===== src/rtl/hazard_pkg.sv =====
// Shared types and constants for the pipeline hazard controller.
// The state enum, the mul/div latency default and the NOP encodings used when flushing pipeline registers.
package hazard_pkg;

  typedef enum logic {
    HZ_RUN     = 1'b0,
    HZ_MD_WAIT = 1'b1
  } hz_state_e;

  localparam int unsigned HZ_MD_CYCLES_DEF = 32;

  // addi x0, x0, 0: the canonical RISC-V NOP loaded into flushed IF/ID and ID/EX registers
  localparam logic [31:0] HZ_NOP_INSTR = 32'h0000_0013;
  localparam logic [4:0]  HZ_NOP_RD    = 5'd0;

  function automatic int unsigned hz_cnt_w(input int unsigned md_cycles);
    return $clog2(md_cycles + 1);
  endfunction

endpackage


===== src/rtl/hazard_perf_cnt.sv =====
// Enabled wrap-around event counter with asynchronous clear.
// Only present when HAZARD_PERF_CNT_EN is defined.
`ifdef HAZARD_PERF_CNT_EN
module hazard_perf_cnt #(
  parameter int unsigned W = 32
) (
  input  logic         clk,
  input  logic         rst_n,
  input  logic         en_i,
  output logic [W-1:0] cnt_o
);

  logic [W-1:0] cnt_q;

  always_ff @(posedge clk or negedge rst_n) begin
    if (!rst_n) begin
      cnt_q <= '0;
    end else if (en_i) begin
      cnt_q <= cnt_q + W'(1);
    end
  end

  assign cnt_o = cnt_q;

endmodule
`endif


===== src/rtl/hazard_ctrl.sv =====
// Load-use / branch / multi-cycle mul-div hazard controller for the 5-stage core; stalls and flushes are Mealy.
// Optional performance counters (StallCnt, FlushCnt, MdCnt) are built when HAZARD_PERF_CNT_EN is defined.
module hazard_ctrl
  import hazard_pkg::*;
#(
  parameter int unsigned MD_CYCLES = HZ_MD_CYCLES_DEF,
  parameter int unsigned CNT_W     = 32
) (
  input  logic             clk,
  input  logic             rst_n,
  input  logic [4:0]       RS1D,
  input  logic [4:0]       RS2D,
  input  logic [4:0]       RDE,
  input  logic             RegWriteE,
  input  logic             LoadE,
  input  logic             MdOpE,
  input  logic             PCSrcE,
  output logic             StallF,
  output logic             StallD,
  output logic             StallE,
  output logic             FlushD,
  output logic             FlushE,
  output logic             BubbleM,
  output logic             MdStart,
`ifdef HAZARD_PERF_CNT_EN
  output logic [CNT_W-1:0] StallCnt,
  output logic [CNT_W-1:0] FlushCnt,
  output logic [CNT_W-1:0] MdCnt,
`endif
  output logic             MdBusy
);

  localparam int unsigned CW = hz_cnt_w(MD_CYCLES);

  if (MD_CYCLES < 1 || CNT_W < 1) begin : g_param_chk
    $error("hazard_ctrl: MD_CYCLES and CNT_W must be at least 1");
  end

  hz_state_e       state_q, state_d;
  logic [CW-1:0]   cnt_q, cnt_d;
  logic            lw_stall, md_stall;

  always_ff @(posedge clk or negedge rst_n) begin
    if (!rst_n) begin
      state_q <= HZ_RUN;
      cnt_q   <= '0;
    end else begin
      state_q <= state_d;
      cnt_q   <= cnt_d;
    end
  end

  // MdOpE is only sampled in RUN, so the op still sitting in Execute on its final cycle is not restarted
  always_comb begin
    state_d = state_q;
    cnt_d   = cnt_q;
    case (state_q)
      HZ_RUN: begin
        if (MdOpE) begin
          state_d = HZ_MD_WAIT;
          cnt_d   = CW'(MD_CYCLES - 1);
        end
      end
      HZ_MD_WAIT: begin
        if (cnt_q != '0) begin
          cnt_d = cnt_q - CW'(1);
        end else begin
          state_d = HZ_RUN;
        end
      end
      default: state_d = HZ_RUN;
    endcase
  end

  // Outputs are forced low while reset is held, whatever the inputs
  always_comb begin
    lw_stall = LoadE & RegWriteE & (RDE != 5'd0) & ((RDE == RS1D) | (RDE == RS2D));
    md_stall = ((state_q == HZ_RUN) & MdOpE) | ((state_q == HZ_MD_WAIT) & (cnt_q != '0));

    StallF  = rst_n & (lw_stall | md_stall);
    StallD  = rst_n & (lw_stall | md_stall);
    StallE  = rst_n & md_stall;
    BubbleM = rst_n & md_stall;
    FlushD  = rst_n & PCSrcE & ~md_stall;
    FlushE  = rst_n & (lw_stall | PCSrcE) & ~md_stall;
    MdStart = rst_n & (state_q == HZ_RUN) & MdOpE;
    MdBusy  = (state_q == HZ_MD_WAIT);
  end

`ifdef HAZARD_PERF_CNT_EN
  hazard_perf_cnt #(.W(CNT_W)) u_stall_cnt (
    .clk   (clk),
    .rst_n (rst_n),
    .en_i  (StallF),
    .cnt_o (StallCnt)
  );

  hazard_perf_cnt #(.W(CNT_W)) u_flush_cnt (
    .clk   (clk),
    .rst_n (rst_n),
    .en_i  (FlushE),
    .cnt_o (FlushCnt)
  );

  hazard_perf_cnt #(.W(CNT_W)) u_md_cnt (
    .clk   (clk),
    .rst_n (rst_n),
    .en_i  (MdStart),
    .cnt_o (MdCnt)
  );
`endif

endmodule

===== config.mk =====
export PLATFORM = ihp-sg13g2
export DESIGN_NAME = hazard_ctrl
export DESIGN_NICKNAME = d
export VERILOG_FILES = /design/src/rtl/hazard_pkg.sv /design/src/rtl/hazard_perf_cnt.sv /design/src/rtl/hazard_ctrl.sv
export SDC_FILE = /design/constraint.sdc
export NUM_CORES = 1
export LEC_CHECK = 0
export BUFFER_PORTS_ARGS = -buffer_cell sg13g2_buf_2
export CAP_MARGIN = 10
export CORE_AREA = 20 20 83 86
export CTS_CLUSTER_DIAMETER = 200
export DETAILED_ROUTE_END_ITERATION = 16
export DIE_AREA = 0 0 103 106
export PLACE_DENSITY_LB_ADDON = 0.15
export SYNTH_ARGS = -nofsm -noshare
export SYNTH_HDL_FRONTEND = slang
export SYNTH_SLANG_ARGS = --single-unit

===== constraint.sdc =====
create_clock -name clk -period 1 [get_ports clk]
set_input_delay 0.05 -clock clk [delete_from_list [all_inputs] [get_ports clk]]
set_output_delay 0.05 -clock clk [all_outputs]
set_load 0.02 [all_outputs]

==> results.md, run 1 <==
| Quantity | This run |
|---|---|
| Run status | finished with violations |
| Violated checks | negative setup slack |
| Part of the cycle the worst path needs | 1.077 |
| Unique cell type count in the Yosys netlist | 25 |
| Clock power frac | 0.104 |
| Max-fanout violation count | 0 |
| Cell Area, Synth | 958.0 um^2 |
| Relative contribution of combinational cells to total power | 0.414 |
| GRT Residual Overflow | 0 |
| Die height | 106 um |
| Average cell area after synthesis | 14.52 um^2 |
| Num tapcells | 0 |
| Final Hold Violating Endpoints | 0 |
| Reg area | 344.7 um^2 |
| Routed WL per cell | 22.63 um |
| Total power | 1.218 mW |
| Die Area | 0.01092 mm^2 |
| Max-slew violations | 0 |
| Rows | 16 |
| Worst-case vdd ir drop | 7.051 mV |
| Root buffer cell | buf_2 |
| Routed via count | 537 |
| Transition at the pin with the smallest max-transition slack | 163.2 ps |
| Worst Setup End Kind | primary output |
| Critical path type | register to primary output |
| Filler Cells Inserted | 273 |
| Die span in x | 103 um |
| Number of CTS-inserted buffers | 3 |
| Layout cell share with drive strength beyond 1 | 0.3524 |
| DRT Pass-1 Iters | 3 |
| Remaining routing DRC violations | 0 |
| Part of the power in registers | 0.482 |
| Int Pwr | 0.8373 mW |
| Number of sinks driven by the clock tree | 7 |
| Top cells by area in the synthesized netlist | dfrbpq_1, xor2_1, o21ai_1 |
| Post-route ant nets | 0 |
| Setup WS pre-CTS | 49.26 ps |
| Final critical delay including setup and external delays | 1077 ps |
| Critical path data arrival time | 1030 ps |
| Clock latency on the worst-skew pair | 150 ps |
| Initial standard-cell utilization of the core | 0.2538 |
| Total GRT Usage | 0.03140 |
| Share of the core filled with cells | 0.3442 |
| First-pass GRT wire length | 3592 um |
| Detail Placement HPWL | 1970 um |
| Synth-to-layout area growth | 35.61% |
| Final worst setup slack | -77.08 ps |
| Sequential-to-total area share from yosys stat | 0.3580 |
| TritonCTS clock tree | done |
| Port bufs | 28 |
| Vias in the first global route | 567 |
| Multi-input combinational cell area | 573.4 um^2 |
| Number of nets in the layout | 127 |
| Mean number of vias per cell | 5.114 |
| Worst clock skew on the final layout | 7.140 ps |
| Routability-driven placement congestion ratio | 0.5844 |
| Total of flip-flops plus latches after synthesis | 7 |
| Endpoint required time on the critical path | 950 ps |
| Area share of the leading cell type in the synthesized netlist | 0.3580 |
| Pleak | 156.1 nW |
| Largest net degree at the start of global routing | 9 |
| Switching share of power | 0.3125 |
| Relative slew slack | 0.9349 |
| Startpoint kind of the worst setup timing path | register |
| Number of antenna violations at the first check in global routing | 0 |
| Final Non-Filler Cells | 105 |
| Power per Cell Area | 937.7 mW/mm^2 |
| Clock transition at the registers of the reported paths | 50 ps |
| Number of antenna cells inserted | 0 |
| Deepest level of the CTS H-tree | 1 |
| Top-level I/O count | 29 |
| Setup violations, final | 4 |
| Leading cell type in the layout, fill and taps excluded | buf_2 |
| Kind of path behind the tightest hold check | input port to async pin |
| Hold-fix buffer count after cts | 0 |
| Nets in the synthesized netlist | 87 |
| Final Routed Wirelength | 2376 um |
| Most used cells in the layout excluding fill and tap cells | buf_2, xor2_1, buf_1 |
| Total net switching power | 0.3807 mW |
| Synth warn | 1 |
| Count of max-cap constraint violations | 0 |
| Core region area | 0.003774 mm^2 |
| Peak fanout along the critical path | 3 |
| Starting DRT DRC Count | 12 |
| Synth Instances | 66 |
| Deepest clock path buffer count | 2 |
| Placed instance count | 96 |
| Library cell occupying the most area in the post-synthesis netlist | dfrbpq_1 |
| FMAX | 928.4 MHz |
| Unrepaired setup endpoints after global routing | yes |
[through the flow]
stage	hold slack [ps]	setup TNS [ps]	instance area, um^2
finish	98.61	-169.8	1299
global placement	256.0	0	1227
floorplan	147.0	0	958.0
detailed placement	257.6	0	1227
global route	93.30	-752.0	1299
CTS	92.02	-205.2	1290
[path summary, 6_finish.rpt]
check / from / to / slack (ps) / cells past startpoint
max in group asynchronous: rst_n / cnt_q[5]$_DFFE_PN0P_ / 670 / 2
max: cnt_q[3]$_DFFE_PN0P_ / FlushE / -80 / 5
min: rst_n / MdBusy$_DFF_PN0_ / 100 / 1
min in group clk: MdOpE / MdBusy$_DFF_PN0_ / 130 / 3
max reg2reg: cnt_q[3]$_DFFE_PN0P_ / cnt_q[2]$_DFFE_PN0P_ / 20 / 6
min reg2reg: cnt_q[5]$_DFFE_PN0P_ / cnt_q[5]$_DFFE_PN0P_ / 310 / 2
[worst max-delay path, stage by stage (launching register included)]
cell	delay (ps)
dfrbpq_2	190
nor4_2	180
a21o_2	160
nand4_1	140
o21ai_1	80
buf_2	130
[registers in the layout, summed over array words and instances (netlist names)]
name    flops
MdBusy      1
cnt_q       6
[logic make-up after synthesis]
kind of cell           share of synthesized area
buffers and inverters                    0.04356
flip-flops                                0.3580
AO/OA/AOI/OAI                             0.1363
multiplexers                             0.01894
XOR/XNOR                                  0.1515
AND/OR/NAND/NOR                           0.2917
[cell type report]
cell class,count,area share
Clock inverter,1,0.004190
Timing Repair Buffer,37,0.2472
Multi-Input combinational cell,52,0.4413
Sequential cell,7,0.2654
Clock buffer,3,0.02095
Inverter,5,0.02095
[timing repair]
item	CTS	global route
gates resized for setup	1	1
pin swaps	5	1
setup buffers	4	1
endpoints found under the setup margin	6	6
[Yosys cell counts]
library cell  number
xor2_1            10
dfrbpq_1           7
o21ai_1            6
inv_1              5
nor2_1             5
nor3_1             4
nand2_1            3
a221oi_1           2
and2_1             2
buf_1              2
nand2_2            2
nand2b_1           2
nand4_1            2
nor2b_1            2
or2_1              2
a21o_1             1
a21o_2             1
a21oi_1            1
a22oi_1            1
and3_1             1
mux2_1             1
nand3_1            1
nor4_1             1
nor4_2             1
or4_1              1
[power groups by stage]
stage                     sequential, mW  combinational (mW)  clock (mW)
after detailed placement           0.593               0.465           0
after floorplan                    0.607               0.288           0
after global routing               0.603               0.565       0.144
after global placement             0.591               0.466           0
after CTS                          0.586               0.497       0.131
final                              0.588               0.504       0.126
[per-layer routing]
metal	GRT usage	wire length [um]	vias to the layer above
Metal2	0.07954	1253	222
Metal5	0	0	-
Metal3	0.05036	1097	4
Metal4	0	25	0
Metal1	-	-	311
No activity file was read; power rests on OpenSTA's default activity.
==> inputs of run 2 (changes only) <==
--- a/config.mk
+++ b/config.mk
@@ -12,6 +12,7 @@
 export DETAILED_ROUTE_END_ITERATION = 16
 export DIE_AREA = 0 0 103 106
 export PLACE_DENSITY_LB_ADDON = 0.15
+export SKIP_CTS_REPAIR_TIMING = 1
 export SYNTH_ARGS = -nofsm -noshare
 export SYNTH_HDL_FRONTEND = slang
 export SYNTH_SLANG_ARGS = --single-unit
==> constraint.sdc (replaced) <==
create_clock -name clk -period 1 [get_ports clk]
set_input_delay 0.15 -clock clk [delete_from_list [all_inputs] [get_ports clk]]
set_output_delay 0.15 -clock clk [all_outputs]
set_load 0.02 [all_outputs]
==> run 2 against run 1 <==
Against the previous run: the run still ends with negative setup slack unresolved; cell area increased by 1.3%; die area unchanged; clock power increased by 3%; via count increased by 4.1%; critical path depth unchanged; final cell count increased by 1.9%; utilization increased by 0.43 points; global-route usage unchanged; non-clock buffer count increased by 2; first-iteration DRC count increased to 2.5 times the previous value; total power decreased by 0.11%; critical path type unchanged; largest cell class unchanged.
==> results.md, run 2 (synthesized netlist as in run 1, its figures left out) <==
| Quantity | This run | vs previous |
|---|---|---|
| Run status | finished with violations |  |
| Violated checks | negative setup slack |  |
| Largest Register | cnt_q |  |
| Routed WL per cell | 22.03 um | -2.7% |
| Vias in the first global route | 576 | +1.6% |
| Placed instance count | 102 | +6.3% |
| TritonCTS clock tree | done |  |
| Largest net degree at the start of global routing | 7 | -2 |
| Worst clock skew on the final layout | 3.051 ps | -4.089 ps |
| Die height | 106 um | unchanged |
| Root buffer cell | buf_2 |  |
| Remaining routing DRC violations | 0 | unchanged |
| Initial standard-cell utilization of the core | 0.2538 | unchanged |
| Peak fanout along the critical path | 3 | unchanged |
| Filler Cells Inserted | 268 | -1.8% |
| Total net switching power | 0.3776 mW | -0.83% |
| Rows | 16 | unchanged |
| Number of antenna violations at the first check in global routing | 0 | unchanged |
| Clock latency on the worst-skew pair | 150 ps | about the same |
| Clock power frac | 0.107 | +0.003 |
| Final Routed Wirelength | 2357 um | -0.80% |
| Multi-input combinational cell area | 573.4 um^2 | unchanged |
| Reg area | 346.6 um^2 | +0.53% |
| Port bufs | 28 | unchanged |
| Final worst setup slack | -145.7 ps | -68.59 ps |
| Part of the power in registers | 0.481 | about the same |
| Post-route ant nets | 0 | unchanged |
| Most used cells in the layout excluding fill and tap cells | buf_2, buf_1, xor2_1 |  |
| Deepest clock path buffer count | 2 | unchanged |
| Number of nets in the layout | 129 | +1.6% |
| Worst Setup End Kind | primary output |  |
| Number of CTS-inserted buffers | 3 | unchanged |
| First-pass GRT wire length | 3564 um | -0.78% |
| Endpoint required time on the critical path | 850 ps | -100 ps |
| Switching share of power | 0.3103 | -0.002278 |
| Routed via count | 559 | +4.1% |
| Core region area | 0.003774 mm^2 | unchanged |
| Number of sinks driven by the clock tree | 7 | unchanged |
| Starting DRT DRC Count | 30 | +18 |
| Final Hold Violating Endpoints | 0 | unchanged |
| Pleak | 155.6 nW | -0.32% |
| Critical path data arrival time | 1000 ps | -30 ps |
| Setup violations, final | 6 | +2 |
| Leading cell type in the layout, fill and taps excluded | buf_2 |  |
| Total GRT Usage | 0.03140 | unchanged |
| Num tapcells | 0 | unchanged |
| Startpoint kind of the worst setup timing path | register |  |
| Final critical delay including setup and external delays | 1146 ps | +68.59 ps |
| Final Non-Filler Cells | 107 | +1.9% |
| Relative contribution of combinational cells to total power | 0.412 | -0.002 |
| Max-fanout violation count | 0 | unchanged |
| Power per Cell Area | 925.1 mW/mm^2 | -1.3% |
| FMAX | 872.8 MHz | -6.0% |
| Post-Route Hold Slack | 237.7 ps | +139.1 ps |
| Int Pwr | 0.8391 mW | +0.22% |
| Die Area | 0.01092 mm^2 | unchanged |
| Count of max-cap constraint violations | 0 | unchanged |
| Worst-case vdd ir drop | 5.589 mV | -21% |
| DRT Pass-1 Iters | 4 | +1 |
| Die span in x | 103 um | unchanged |
| Deepest level of the CTS H-tree | 1 | unchanged |
| Share of the core filled with cells | 0.3486 | +0.004327 |
| Clock transition at the registers of the reported paths | 50 ps | about the same |
| Transition at the pin with the smallest max-transition slack | 157.7 ps | -5.496 ps |
| Top-level I/O count | 29 | unchanged |
| GRT Residual Overflow | 0 | unchanged |
| Number of flip-flops in the largest register | 6 | unchanged |
| Routability-driven placement congestion ratio | 0.5649 | -3.3% |
| Part of the cycle the worst path needs | 1.146 | +0.06859 |
| Mean number of vias per cell | 5.224 | +2.2% |
| Max-slew violations | 0 | unchanged |
| Kind of path behind the tightest hold check | input port to register |  |
| Number of antenna cells inserted | 0 | unchanged |
| Critical path type | register to primary output |  |
| Unrepaired setup endpoints after global routing | yes |  |
| Detail Placement HPWL | 2036 um | +3.3% |
| Layout cell share with drive strength beyond 1 | 0.3551 | +0.002759 |
| Synth-to-layout area growth | 37.31% |  |
| Relative slew slack | 0.9371 | +0.002192 |
## run 2: stage by stage
| stage | setup TNS (ps) | setup WS (ps) | instance area [um^2] | total power, mW |
|---|---|---|---|---|
| 6_report | -620.3 | -145.7 | 1315 | 1.217 |
| 5_1_grt | -1218 | -236.5 | 1315 | 1.300 |
| 4_1_cts | -701.3 | -166.8 | 1306 | 1.217 |
| 3_5_place_dp | -15.77 | -8.664 | 1274 | 1.088 |
| 3_3_place_gp | -4.819 | -2.491 | 1274 | 1.089 |
| 2_1_floorplan | 0 | 3.409 | 963.4 | 0.8994 |
## run 2: final timing paths
check	endpoint	from	depth (start not counted)	slack [ps]
max in group asynchronous	cnt_q[3]$_DFFE_PN0P_	rst_n	3	450
setup / recovery	FlushE	cnt_q[2]$_DFFE_PN0P_	5	-150
hold reg to reg	cnt_q[5]$_DFFE_PN0P_	cnt_q[5]$_DFFE_PN0P_	3	380
hold / removal	MdBusy$_DFF_PN0_	MdOpE	3	240
min in group asynchronous	cnt_q[0]$_DFFE_PN0P_	rst_n	2	320
setup reg to reg	cnt_q[2]$_DFFE_PN0P_	cnt_q[2]$_DFFE_PN0P_	5	90
## run 2: area by class of cell
cell class | instances | area share
Timing Repair Buffer | 39 | 0.2538
Sequential cell | 7 | 0.2634
Clock inverter | 1 | 0.004138
Inverter | 5 | 0.02207
Multi-Input combinational cell | 52 | 0.4359
Clock buffer | 3 | 0.02069
## run 2: power groups by stage
stage / Clock (mW) / Combinational (mW) / Sequential (mW)
after floorplan: 0 / 0.289 / 0.610
after global placement: 0 / 0.499 / 0.590
after detailed placement: 0 / 0.497 / 0.591
after CTS: 0.134 / 0.498 / 0.585
after global routing: 0.145 / 0.562 / 0.593
final: 0.130 / 0.502 / 0.585
## run 2: worst max-delay path, cell delays in order (launching register included)
cell and delay (ps):
dfrbpq_1 190, nor4_2 180, a21o_2 160, nand4_1 130
o21ai_1 70, buf_2 120
## run 2: per-layer routing
metal | track usage | up-vias | wire length [um]
Metal1 | - | 313 | -
Metal2 | 0.07356 | 237 | 1172
Metal3 | 0.05464 | 7 | 1149
Metal4 | 0 | 2 | 34
Metal5 | 0 | - | 1
==> inputs of run 3 (changes only) <==
--- a/config.mk
+++ b/config.mk
@@ -12,7 +12,9 @@
 export DETAILED_ROUTE_END_ITERATION = 16
 export DIE_AREA = 0 0 103 106
 export PLACE_DENSITY_LB_ADDON = 0.15
+export SETUP_SLACK_MARGIN = 0.1
 export SKIP_CTS_REPAIR_TIMING = 1
+export SLEW_MARGIN = 20
 export SYNTH_ARGS = -nofsm -noshare
 export SYNTH_HDL_FRONTEND = slang
 export SYNTH_SLANG_ARGS = --single-unit
==> run 3 against run 2 <==
Against the previous run: the run still ends with negative setup slack unresolved; worst hold slack better by 2.3 ps; clock power hardly changed; cell area is 7.2% higher; clock-buffer cell count stayed put; die area stayed put; utilization is 2.5 points higher; global-route usage is 0.24 points higher; critical path depth is 1 higher; critical path type unchanged; critical endpoint is now StallE; highest routed layer is now Metal4.
==> results.md, run 3 (synthesized netlist as in run 1, its figures left out) <==
| Quantity | This run | vs previous |
|---|---|---|
| Run status | finished with violations |  |
| Violated checks | negative setup slack |  |
| Number of flip-flops in the largest register | 6 | unchanged |
| Deepest level of the CTS H-tree | 1 | unchanged |
| Largest net degree at the start of global routing | 9 | +2 |
| Critical Path Max Stage Delay | 200 ps | about the same |
| Root buffer cell | buf_2 |  |
| Number of CTS-inserted buffers | 3 | unchanged |
| Startpoint kind of the worst setup timing path | register |  |
| Layout cell share with drive strength beyond 1 | 0.3947 | +0.03960 |
| Most used cells in the layout excluding fill and tap cells | buf_2, buf_1, xor2_1 |  |
| Setup violations, final | 6 | unchanged |
| Part of the cycle the worst path needs | 1.201 | +0.05498 |
| Final Routed Wirelength | 2635 um | +12% |
| Crit-path cells | nor4_2, a21oi_1, o21ai_1, buf_1, inv_2, buf_8 |  |
| GRT Residual Overflow | 0 | unchanged |
| Post-route ant nets | 0 | unchanged |
| Worst clock skew on the final layout | 2.985 ps | -0.06651 ps |
| Mean number of vias per cell | 5.386 | +3.1% |
| Deepest clock path buffer count | 2 | unchanged |
| Critical path type | register to primary output |  |
| Initial standard-cell utilization of the core | 0.2538 | unchanged |
| TritonCTS clock tree | done |  |
| Clock power frac | 0.097 | -0.010 |
| Routability-driven placement congestion ratio | 0.5605 | -0.78% |
| Number of sinks driven by the clock tree | 7 | unchanged |
| Transition at the pin with the smallest max-transition slack | 164.1 ps | +6.409 ps |
| Leading cell type in the layout, fill and taps excluded | buf_2 |  |
| Clock latency on the worst-skew pair | 150 ps | about the same |
| Top-level I/O count | 29 | unchanged |
| Number of antenna violations at the first check in global routing | 0 | unchanged |
| Critical path data arrival time | 1050 ps | +50 ps |
| Number of nets in the layout | 136 | +5.4% |
| Int Pwr | 0.8990 mW | +7.1% |
| Count of max-cap constraint violations | 0 | unchanged |
| Worst-case vdd ir drop | 4.381 mV | -22% |
| Die height | 106 um | unchanged |
| Total net switching power | 0.4148 mW | +9.9% |
| Die Area | 0.01092 mm^2 | unchanged |
| Power per Cell Area | 932.0 mW/mm^2 | +0.75% |
| Post-Route Hold Slack | 240.0 ps | +2.306 ps |
| Port bufs | 28 | unchanged |
| DRT Pass-1 Iters | 4 | unchanged |
| Unrepaired setup endpoints after global routing | yes |  |
| Final Non-Filler Cells | 114 | +6.5% |
| Vias in the first global route | 606 | +5.2% |
| Final worst setup slack | -200.7 ps | -54.98 ps |
| Peak fanout along the critical path | 3 | unchanged |
| Rows | 16 | unchanged |
| Max-fanout violation count | 0 | unchanged |
| Remaining routing DRC violations | 0 | unchanged |
| Starting DRT DRC Count | 68 | +130% |
| Routed via count | 614 | +9.8% |
| Worst path slowest cell | dfrbpq_2 |  |
| Endpoint required time on the critical path | 850 ps | about the same |
| Setup WS pre-CTS | -27.70 ps | -19.04 ps |
| FMAX | 832.9 MHz | -4.6% |
| Die span in x | 103 um | unchanged |
| Max-slew violations | 0 | unchanged |
| Relative contribution of combinational cells to total power | 0.445 | +0.033 |
| Part of the power in registers | 0.458 | -0.023 |
| Core region area | 0.003774 mm^2 | unchanged |
| Num tapcells | 0 | unchanged |
| Total GRT Usage | 0.03381 | +0.002408 |
| Placed instance count | 104 | +2.0% |
| Final Hold Violating Endpoints | 0 | unchanged |
| Critical path's top delay family | compound AO/OA/AOI/OAI gates |  |
| First-pass GRT wire length | 3888 um | +9.1% |
| Routed WL per cell | 23.11 um | +4.9% |
| Final critical delay including setup and external delays | 1201 ps | +54.98 ps |
| Clock transition at the registers of the reported paths | 40 ps | about the same |
| Relative slew slack | 0.9345 | -0.002556 |
| Pleak | 153.6 nW | -1.3% |
| Largest Register | cnt_q |  |
| Detail Placement HPWL | 2182 um | +7.2% |
| Switching share of power | 0.3157 | +0.005404 |
| Buffers plus inverters on the worst setup path | 3 | +2 |
| Number of antenna cells inserted | 0 | unchanged |
| Worst Setup End Kind | primary output |  |
| Total power | 1.314 mW | +8.0% |
| Synth-to-layout area growth | 47.16% |  |
| Filler Cells Inserted | 258 | -3.7% |
| Kind of path behind the tightest hold check | input port to register |  |
| Fin Setup TNS | -1095 ps | -474.2 ps |
run 3: changes by cell type in the layout (fill, tap and decap cells not counted), sizes merged:
cell	before	now
buf	42	49
run 3: final cells by class:
type	count	area (um^2)	area share
Sequential cell	7	350.2	0.2484
Clock buffer	3	27.22	0.01931
Multi-Input combinational cell	52	577.0	0.4093
Timing Repair Buffer	46	419.1	0.2973
Inverter	5	30.84	0.02188
Clock inverter	1	5.443	0.003861
run 3: metrics by stage:
stage                     area [um^2]    util
after floorplan                 965.3       -
after global placement           1292  0.3423
after detailed placement         1292  0.3423
after CTS                        1325  0.3510
after global routing             1410  0.3736
final                            1410  0.3736
run 3: final timing paths:
kind	from	to	slack [ps]	cells after the start
worst min-delay path	MdOpE	cnt_q[4]$_DFFE_PN0P_	240	3
min in group asynchronous	rst_n	cnt_q[4]$_DFFE_PN0P_	310	2
worst max-delay path	cnt_q[3]$_DFFE_PN0P_	StallE	-200	6
worst min register to register	cnt_q[5]$_DFFE_PN0P_	cnt_q[5]$_DFFE_PN0P_	370	3
max in group asynchronous	rst_n	cnt_q[1]$_DFFE_PN0P_	500	3
worst max register to register	cnt_q[3]$_DFFE_PN0P_	cnt_q[2]$_DFFE_PN0P_	0	6
run 3: power groups by stage:
stage | clock network, mW | registers [mW] | logic, mW
3_3_place_gp | 0 | 0.601 | 0.480
4_1_cts | 0.132 | 0.597 | 0.492
2_1_floorplan | 0 | 0.612 | 0.290
6_report | 0.127 | 0.602 | 0.585
5_1_grt | 0.146 | 0.613 | 0.640
3_5_place_dp | 0 | 0.602 | 0.485
run 3: metal layers:
layer | routed length (um) | part of all wire | GRT usage | vias up
Metal4 | 89 | 0.034 | 0 | 0
Metal5 | 0 | 0 | 0 | -
Metal1 | - | - | - | 328
Metal3 | 1092 | 0.41 | 0.04937 | 17
Metal2 | 1453 | 0.55 | 0.09241 | 269
run 3: worst register-to-register path, delay by kind of cell (launching register included):
kind | cells | stage delay, ps
buf+inv | 2 | 140
simple gates | 1 | 190
compound gates | 3 | 350
flops | 1 | 200
